--- src/rtl/seq_gen.sv ---
// seq_gen: serial framer emitting marker 1010, bit-stuffed payload, optional tail stuff, idle gap
module seq_gen #(
  parameter int DATA_WIDTH = 8,
  parameter int GAP_BITS   = 2
) (
  input  logic                  clock,
  input  logic                  reset,
  input  logic [DATA_WIDTH-1:0] data_in,
  input  logic                  data_valid,
  output logic                  data_ready,
  output logic                  dout,
  output logic                  busy,
  output logic                  frame_done
);
  localparam int BW = $clog2(DATA_WIDTH + 1);
  typedef enum logic [2:0] {IDLE, MARK, DATA, STUFF, TAIL, GAP} state_t;
  state_t                state_q, state_d;
  logic [DATA_WIDTH-1:0] sr_q, sr_d;
  logic [BW-1:0]         bit_q, bit_d;
  logic [3:0]            cnt_q, cnt_d;
  logic [1:0]            hist_q, hist_d;
  logic                  dout_q, dout_d, busy_q, busy_d, frame_done_q, frame_done_d;
  logic                  bit_out, last, hit;
  logic [2:0]            hist_new;
  assign data_ready = state_q == IDLE;
  assign dout       = dout_q;
  assign busy       = busy_q;
  assign frame_done = frame_done_q;
  // hist_q keeps the two older bits; with the bit being emitted it forms the 3-bit history
  always_comb begin
    state_d = state_q;
    sr_d    = sr_q;
    bit_d   = bit_q;
    cnt_d   = cnt_q;
    bit_out = 1'b0;
    last    = bit_q == BW'(DATA_WIDTH - 1);
    case (state_q)
      IDLE: begin
        if (data_valid) begin
          sr_d    = data_in;
          bit_d   = '0;
          cnt_d   = '0;
          state_d = MARK;
        end
      end
      MARK: begin
        bit_out = ~cnt_q[0];
        cnt_d   = cnt_q + 4'd1;
        state_d = cnt_q == 4'd3 ? DATA : MARK;
      end
      DATA: begin
        bit_out = sr_q[DATA_WIDTH-1];
        sr_d    = sr_q << 1;
        bit_d   = bit_q + 1'b1;
        cnt_d   = '0;
      end
      STUFF: begin
        bit_out = 1'b1;
        state_d = DATA;
      end
      TAIL: begin
        bit_out = 1'b1;
        cnt_d   = '0;
        state_d = GAP;
      end
      GAP: begin
        cnt_d   = cnt_q + 4'd1;
        state_d = cnt_q == 4'(GAP_BITS - 1) ? IDLE : GAP;
      end
      default: state_d = IDLE;
    endcase
    hist_new = {hist_q, bit_out};
    hit      = hist_new == 3'b101;
    if (state_q == DATA)
      state_d = hit ? (last ? TAIL : STUFF) : (last ? GAP : DATA);
    hist_d       = (state_q == IDLE || state_q == GAP) ? 2'b00 : hist_new[1:0];
    dout_d       = bit_out;
    busy_d       = state_q != IDLE;
    frame_done_d = (state_q == DATA && last && !hit) || state_q == TAIL;
  end
  always_ff @(posedge clock) begin
    if (reset) begin
      state_q      <= IDLE;
      sr_q         <= '0;
      bit_q        <= '0;
      cnt_q        <= '0;
      hist_q       <= '0;
      dout_q       <= 1'b0;
      busy_q       <= 1'b0;
      frame_done_q <= 1'b0;
    end else begin
      state_q      <= state_d;
      sr_q         <= sr_d;
      bit_q        <= bit_d;
      cnt_q        <= cnt_d;
      hist_q       <= hist_d;
      dout_q       <= dout_d;
      busy_q       <= busy_d;
      frame_done_q <= frame_done_d;
    end
  end
endmodule

--- config.mk ---
export PLATFORM = asap7
export DESIGN_NAME = seq_gen
export DESIGN_NICKNAME = d
export VERILOG_FILES = /design/src/rtl/seq_gen.sv
export SDC_FILE = /design/constraint.sdc
export NUM_CORES = 1
export LEC_CHECK = 0
export ABC_AREA = 1
export ABC_CLOCK_PERIOD_IN_PS = 156
export BUFFER_PORTS_ARGS = -buffer_cell BUFx2_ASAP7_75t_R
export CORE_UTILIZATION = 40
export CORNER = BC
export DETAILED_ROUTE_END_ITERATION = 7
export PLACE_DENSITY = 0.73
export SETUP_SLACK_MARGIN = 10.0
export SLEW_MARGIN = 20
export SYNTH_ARGS = -nofsm -noshare
export SYNTH_HDL_FRONTEND = slang
export SYNTH_SLANG_ARGS = --single-unit
--- constraint.sdc ---
# times in ps, capacitances in fF
create_clock -name clock -period 156 [get_ports clock]
set_input_delay 23.4 -clock clock [delete_from_list [all_inputs] [get_ports clock]]
set_output_delay 23.4 -clock clock [all_outputs]
set_load 1 [all_outputs]
### Word-level counts from Yosys, hierarchy flattened

Cells that the tools add are included.

| operators by class | value |
|---|---|
| add/subtract/negate cells | 2 |
| equal/unequal tests | 11 |
| mux-type cells | 14 |
| bitwise operators | 1 |
| reductions and logical operators | 15 |

Operator list:

| cell | count |
|---|---|
| $mux 3 | 6 |
| $pmux 8 s2 | 1 |
| $pmux 3 s5 | 1 |
| $pmux 4 s3 | 1 |
| $eq 3x3->1 const B | 3 |
| $add 4x1->4 const B | 2 |
| $mux 8 | 1 |
| $pmux 4 s2 | 1 |
| $reduce_or 2->1 | 4 |
| $eq 3x2->1 const B | 2 |
| $reduce_bool 3->1 | 2 |
| $eq 4x1->1 const B | 1 |
| $eq 4x2->1 const B | 1 |
| $eq 4x3->1 const B | 1 |
| $mux 4 | 1 |
| $reduce_and 2->1 | 2 |
| $eq 3x1->1 const B | 1 |
| $logic_not 3->1 | 1 |
| $ne 3x2->1 const B | 1 |
| $pmux 1 s3 | 1 |
| $logic_and 1x1->1 | 2 |
| $logic_or 1x1->1 | 2 |
| $mux 2 | 1 |
| $ne 2x2->1 const B | 1 |
| other kinds (3) | 3 |

| storage, ports and cells | value |
|---|---|
| register bits | 24 |
| output and inout port bits | 4 |

### Logic depth before layout (Yosys ltp)

Gate-level depths: netlist of the first run.

| depth | value |
|---|---|
| depth in word-level cells | 7 |
| gate-level depth with buffers | 9 |

### Worst setup path after synthesis of the first run

OpenSTA, ideal clock, no wires.

| path | value |
|---|---|
| path kind | register to register |
| start point | register state_q[0] |
| end point | register bit_q[3] |
| library setup time | 14.4 ps |
| arrival time | 152.4 ps |
| data required time | 141.6 ps |
| slack | -10.8 ps |
| cell stages (with the launch flop) | 7 |
| period minus slack after synthesis | 166.8 ps |
| cells stage by stage | DFFHQNx1 NAND2x2 NOR2x2 NAND2x2 NAND2x2 AO21x1 AOI21x1 |

| between the ends | value |
|---|---|
| word-level cells in the longest chain between the ends | 3 |

RTL lines:

| item | line | text |
|---|---|---|
| start: declaration | 17 | `state_t state_q, state_d;` |
| start signal: assignment | 92 | `state_q <= state_d;` |
| $logic_not 3->1 * | - |  |
| net data_ready | 10 | `output logic data_ready,` |
| $ne 2x2->1 (no line) or $reduce_bool 2->1 (tied branches) | - |  |
| $reduce_and 2->1 (no line) | - |  |
| end signal: assignment | 94 | `bit_q <= bit_d;` |
| end: declaration | 19 | `logic [BW-1:0] bit_q, bit_d;` |

Mark *: on every way through the listed nets, which the timed path passes. The rest lies on a longest branch.
A chain may end at the register's enable or synchronous reset.

### Worst setup path after layout of the first run

| path | value |
|---|---|
| start point | register state_q[0] |
| end point | output port data_ready |

| between the ends | value |
|---|---|
| word-level cells in the longest chain between the ends | 1 |

RTL lines:

| item | line | text |
|---|---|---|
| $logic_not 3->1 | 25 | `assign data_ready = state_q == IDLE;` |
| end: declaration | 10 |  |

Every way passes these cells.

==> run summary, run 1 <==
Logic pwr share = 0.195
Synth Register Bits = 24
Total clock sinks = 24
Top Ports = 15
# DRC = 0
Switch Pwr = 123 uW
Endpoints failing setup = 22
Vias in the first global route = 1373
Die ar. = 77.1 um^2
Maximum Capacitance Violations = 0
Synth Instances = 155
Routability cong. = 0.497
Crit path DAT = 148 ps
Synth Net Count = 166
Reg area = 7.03 um^2
Row count = 24
Critical path class = flop to primary output
Multi-input gate area = 9.58 um^2
Post-Route Setup TNS = -228 ps
Switching Fraction = 0.282
Number of port buffers = 14
Reg2Reg Setup Slack = -14 ps
Unrepaired setup endpoints after global routing = true
Finished layout cell area = 23.9 um^2
Total chip power = 437 uW
Initial Utilization = 0.420
Final min period = 171 ps
Final Worst Setup Slack = -15.4 ps
Overall routing resource usage = 0.0568
Final core occ = 0.547
Die height = 8.78 um
Core Region = 43.7 um^2
Area leader, netlist = DFFHQNx1
Failing checks = setup timing
Result of the run = finished with violations
Routed Wire Length = 320 um
Sequential power share = 0.563
N_diodes = 0
Worst hold path class = input port to flop
Internal power = 314 uW
Worst-path maximum fanout = 2
Area Growth Syn to Fin = 30.1%
Peak Freq = 5.83 GHz
Die width = 8.78 um
Largest net degree at the start of global routing = 15
Congestion Overflow GR = 0
Worst-case clock skew = 3.85 ps
Cell Area, Placed = 22.2 um^2
Synthesis Warnings = 1
Most frequent cells in the layout = INVx1, BUFx3, DFFHQNx1
Clock transition at path regs = 32 ps
Crit path capture type = primary output
Wl on M2 = 128 um
Nets = 211
CTS tree = done
# placed instances = 231
First-pass GRT wire length = 564 um
Crit start category = flop
Dpl hpwl = 243 um
Critical Path RT = 133 ps
Most common cell after layout, fill and taps aside = INVx1
Final period util = 1.10
Layout cell share with drive strength beyond 1 = 0.442
Worst Max-Slew Pin Slew = 60.3 ps
Routed wl M4 = 24 um
Clock power share = 0.242
Post-synthesis sequential area ratio = 0.381
Final cell count without fillers = 247
Hold Fails Final Rpt = 0
Synth top area cells = DFFHQNx1, NOR2x1, OA21x2
P_leak = 15.9 nW
Total number of vias = 1343
Final ANT Viol Nets = 0
CTS buffer count = 3
Fin. max-slew vios = 0
Max VDD drop = 0.00407 V
CTS root buf = BUFx2
# H-tree levels = 1
Clk buf depth = 2
Drt pass-1 iters = 2
Post-synth top area share = 0.381
Pwr/cell area = 18300 nW/um^2
FILL cells = 219
Library cells used by synthesis = 25
Post-DR vias/cell = 5.44
Routed len/inst = 1.30 um
Syn avg cell area = 0.119 um^2
1st-iter DRT viols = 11
Worst rel slew slack = 0.812
Routed length on M3 = 159 um
Skew-Pair Late Insertion Delay = 38 ps
Syn Std Cell Area = 18.4 um^2
-- final timing paths --
path	from	cells after the start	end
max	state_q[0]$_SDFFE_PP0P_	5	data_ready
min reg2reg	sr_q[4]$_SDFFE_PP0P_	1	sr_q[4]$_SDFFE_PP0P_
max reg2reg	state_q[0]$_SDFFE_PP0P_	8	bit_q[1]$_SDFFE_PP0P_
min	data_in[4]	3	sr_q[4]$_SDFFE_PP0P_
-- per-layer routing --
metal  share of wire  GRT usage  vias up
M1                 -          -      578
M2              0.40      0.110      709
M3              0.50      0.125       48
M4             0.075     0.0198        8
M5             0.022     0.0191        0
M6                 0          0        0
M7                 0          0        -
-- cell families after synthesis --
group	synth area share
compound gates	0.259
xor+xnor	0.00872
buf+inv	0.111
flops	0.381
simple gates	0.240
-- layout make-up --
cell class / count / area share
Timing Repair Buffer: 44 / 0.162
Sequential cell: 24 / 0.294
Clock buffer: 3 / 0.00915
Clock inverter: 1 / 0.00305
Inverter: 37 / 0.0726
Multi-Input combinational cell: 90 / 0.401
Tap cell: 48 / 0.0585
-- registers in the layout (all words and copies together) (netlist names) --
register    cells
state_q         3
busy            1
cnt_q           4
dout            1
sr_q            8
bit_q           4
hist_q          2
frame_done      1
-- through the flow --
stage	setup slack [ps]	hold slack, ps
after floorplan	-8.25	26.2
after global placement	-6.71	39.1
after detailed placement	-8.66	39.6
after CTS	-16.8	0.842
after global routing	-21.1	1.82
final	-15.4	1.61
-- critical path, stage by stage (launching register included) --
cell and delay (ps):
DFFHQNx2 49, BUFx6f 16, NAND2x2 10, NOR2x2 10, BUFx6f 14, BUFx6f 11
-- synth_stat cells --
| cell | number |
|---|---|
| INVx1 | 34 |
| DFFHQNx1 | 24 |
| NOR2x1 | 21 |
| OA21x2 | 15 |
| NAND2x1 | 11 |
| AO21x1 | 7 |
| AOI21x1 | 7 |
| AO32x1 | 5 |
| AND2x2 | 4 |
| AND3x1 | 4 |
| NAND2x2 | 4 |
| BUFx2 | 3 |
| AOI221x1 | 2 |
| INVx2 | 2 |
| OA211x2 | 2 |
| AOI211x1 | 1 |
| AOI22x1 | 1 |
| BUFx6f | 1 |
| INVx3 | 1 |
| NOR2x2 | 1 |
| OAI21x1 | 1 |
| OAI22x1 | 1 |
| OR2x2 | 1 |
| OR4x1 | 1 |
| XNOR2x2 | 1 |
-- power groups by stage --
stage | registers [mW] | clock network (mW) | logic (mW)
floorplan | 0.256 | 0 | 0.0508
global placement | 0.255 | 0 | 0.0737
detailed placement | 0.255 | 0 | 0.0742
CTS | 0.246 | 0.109 | 0.0841
global route | 0.247 | 0.114 | 0.0889
finish | 0.246 | 0.106 | 0.0851
-- repair_timing --
item	in CTS	in global routing
gates resized for setup	8	2
setup endpoints to repair	22	24
hold buffers	1	0
pin swaps	11	7
setup buffers	9	2
endpoints found under the hold margin	1	0
(Power assumes the default switching activity.)
==> inputs of run 2 (changes only) <==
--- a/config.mk
+++ b/config.mk
@@ -5,9 +5,9 @@
 export SDC_FILE = /design/constraint.sdc
 export NUM_CORES = 1
 export LEC_CHECK = 0
-export ABC_AREA = 1
 export ABC_CLOCK_PERIOD_IN_PS = 156
 export BUFFER_PORTS_ARGS = -buffer_cell BUFx2_ASAP7_75t_R
+export CAP_MARGIN = 20
 export CORE_UTILIZATION = 40
 export CORNER = BC
 export DETAILED_ROUTE_END_ITERATION = 7
==> run 2 against run 1 <==
Compared with the run above: synthesized cell count fell by 10%; largest cell class unchanged; critical path depth is 1 higher; the run still ends with setup timing unresolved; sequential cell count unchanged; final cell count is 5.3% lower; total power rose by 3.8%; fmax up 4.5%; global-route usage is 0.57 points higher.
==> run summary, run 2 <==
Result of the run = finished with violations
Failing checks = setup timing
Library cells used by synthesis = 28 (+12%)
Die height = 8.66 um (-1.4%)
Unrepaired setup endpoints after global routing = true
Timing endpoint of the critical path = state_q[0]$_SDFFE_PP0P_
# DRC = 0 (unchanged)
Syn avg cell area = 0.128 um^2 (+7.5%)
Synth async-reset ratio = 0 (unchanged)
# placed instances = 212 (-8.2%)
Synth Instances = 139 (-10%)
Synth Register Bits = 24 (unchanged)
FILL cells = 210 (-4.1%)
Worst setup path start = state_q[2]$_SDFFE_PP0P_
Critical path class = flop to flop
Largest net degree at the start of global routing = 14 (-1)
Post-DR vias/cell = 5.96 (+9.6%)
Max reg flops = 8 (unchanged)
Die width = 8.66 um (-1.4%)
Hold Fails Final Rpt = 0 (unchanged)
Endpoints failing setup = 7 (-68%)
R2R Path Start = state_q[2]$_SDFFE_PP0P_
Post-Route Setup TNS = -23.9 ps (+204 ps)
Peak Freq = 6.10 GHz (+4.5%)
Skew-Pair Late Insertion Delay = 37 ps (about the same)
Critical Path RT = 194 ps (+61 ps)
Final cell count without fillers = 234 (-5.3%)
CTS root buf = BUFx2
Final Worst Setup Slack = -8.07 ps (+7.35 ps)
Vias in the first global route = 1461 (+6.4%)
Reg area = 7.01 um^2 (-0.21%)
Reg2reg path depth = 6 (-2)
Maximum Capacitance Violations = 0 (unchanged)
Routed Wire Length = 376 um (+18%)
1st-iter DRT viols = 10 (-1)
Switching Fraction = 0.267 (-0.0146)
Synth Net Count = 150 (-9.6%)
Nets = 198 (-6.2%)
Synth top area cells = DFFHQNx1, INVx1, NOR2x1
Dpl hpwl = 264 um (+8.5%)
Worst-path maximum fanout = 5 (+3)
Most common cell after layout, fill and taps aside = BUFx3
Number of port buffers = 14 (unchanged)
Worst-case clock skew = 3.12 ps (-0.739 ps)
Area Growth Syn to Fin = 35.0%
Clock transition at path regs = 31 ps (about the same)
Pwr/cell area = 18900 nW/um^2 (+3.7%)
Crit path DAT = 202 ps (+54 ps)
Initial Utilization = 0.415 (-0.00503)
Post-synth top cells = DFFHQNx1, INVx1, NOR2x1, AND3x1, OA21x2
Internal power = 332 uW (+6.0%)
N_diodes = 0 (unchanged)
Total number of vias = 1395 (+3.9%)
Most frequent cells in the layout = BUFx3, INVx1, DFFHQNx1
Routed len/inst = 1.61 um (+24%)
Overall routing resource usage = 0.0625 (+0.00574)
CTS buffer count = 3 (unchanged)
Total clock sinks = 24 (unchanged)
Worst Max-Slew Pin Slew = 37.9 ps (-22.4 ps)
Sequential power share = 0.548 (-0.015)
First-pass GRT wire length = 601 um (+6.6%)
Max VDD drop = 0.00472 V (+16%)
Syn Std Cell Area = 17.7 um^2 (-3.6%)
Worst rel slew slack = 0.882 (+0.0699)
Switch Pwr = 121 uW (-1.6%)
Logic pwr share = 0.196 (about the same)
Area leader, netlist = DFFHQNx1
Layout cell share with drive strength beyond 1 = 0.489 (+0.0470)
Row count = 24 (unchanged)
Congestion Overflow GR = 0 (unchanged)
Reg2Reg Setup Slack = -8 ps (+6 ps)
Crit path capture type = flop
Post-synthesis sequential area ratio = 0.395 (+0.0141)
RR Endpoint = state_q[0]$_SDFFE_PP0P_
P_leak = 16.8 nW (+5.6%)
Crit start category = flop
Multi-input gate area = 9.46 um^2 (-1.2%)
Top FF cell, synth = DFFHQNx1
Clock power share = 0.256 (+0.014)
Die ar. = 74.9 um^2 (-2.8%)
Synthesis Warnings = 1 (unchanged)
Biggest regs = sr_q: 8 flops, bit_q: 4 flops, cnt_q: 4 flops
CTS tree = done
Routability cong. = 0.496 (-0.16%)
Final period util = 1.05 (-0.0471)
Post-synth top area share = 0.395 (+0.0141)
Fin. max-slew vios = 0 (unchanged)
Drt pass-1 iters = 4 (+2)
Core Region = 42.7 um^2 (-2.4%)
Final ANT Viol Nets = 0 (unchanged)
Reg with most FFs = sr_q
Top Ports = 15 (unchanged)
# H-tree levels = 1 (unchanged)
Final min period = 164 ps (-7.35 ps)
Worst hold path class = input port to flop
Clk buf depth = 2 (unchanged)
==> run 2: metrics by stage <==
stage          utilization  hold slack (ps)  worst slack [ps]  power (mW)  instance area [um^2]
3_5_place_dp         0.497             34.1             -8.68       0.328                  21.2
5_1_grt              0.561             2.33             -11.9       0.462                  23.9
2_1_floorplan            -             21.2             -8.66       0.307                  17.9
6_report             0.561             3.37             -8.07       0.454                  23.9
3_3_place_gp         0.497             34.2             -8.03       0.326                  21.2
4_1_cts              0.535             3.56             -3.64       0.444                  22.8
==> run 2: how the worst min path moves through the flow <==
stage / startpoint / end / cells after the start
after global placement: reset / cnt_q[1]$_SDFFE_PP0P_ / 2
after floorplan: reset / busy$_SDFF_PP0_ / 1
after CTS: reset / cnt_q[1]$_SDFFE_PP0P_ / 3
final: reset / cnt_q[1]$_SDFFE_PP0P_ / 3
after detailed placement: reset / cnt_q[1]$_SDFFE_PP0P_ / 2
after global routing: reset / cnt_q[1]$_SDFFE_PP0P_ / 3
==> run 2: cells by family after synthesis <==
family	share of synthesized area
simple gates	0.230
compound gates	0.266
buf+inv	0.100
flops	0.395
xor+xnor	0.00905
==> run 2: layer usage <==
| metal | wire [um] | share of wire | vias up | GRT usage |
|---|---|---|---|---|
| M7 | 0 | 0 | - | 0 |
| M6 | 0 | 0 | 0 | 0 |
| M5 | 16 | 0.043 | 0 | 0.0308 |
| M4 | 29 | 0.077 | 13 | 0.0240 |
| M3 | 201 | 0.53 | 62 | 0.139 |
| M2 | 129 | 0.34 | 746 | 0.108 |
| M1 | - | - | 574 | - |
==> run 2: timing repair <==
item                                   4_1_cts  5_1_grt
cloned                                       0        1
pin swaps                                   13       13
setup buffers                                9        7
endpoints found under the hold margin        1        0
hold buffers                                 1        0
setup endpoints to repair                   22       23
resized for setup                            9       11
==> run 2: cell type report <==
cell class | instances | share of cell area
Inverter | 25 | 0.0481
Multi-Input combinational cell | 84 | 0.395
Clock buffer | 4 | 0.0140
Timing Repair Buffer | 49 | 0.191
Tap cell | 48 | 0.0585
Sequential cell | 24 | 0.293
==> run 2: critical path: stages (launching register included) <==
cell and delay (ps):
DFFHQNx1 45, BUFx3 17, NAND2x2 9, OR3x2 28, AND2x4 16, OA211x2 25, OR3x2 24
==> run 2: power by group through the flow <==
stage	Sequential [mW]	Combinational, mW	Clock (mW)
after floorplan	0.256	0.0512	0
after global placement	0.257	0.0690	0
after detailed placement	0.258	0.0700	0
after CTS	0.248	0.0810	0.115
after global routing	0.249	0.0922	0.121
final	0.248	0.0888	0.116
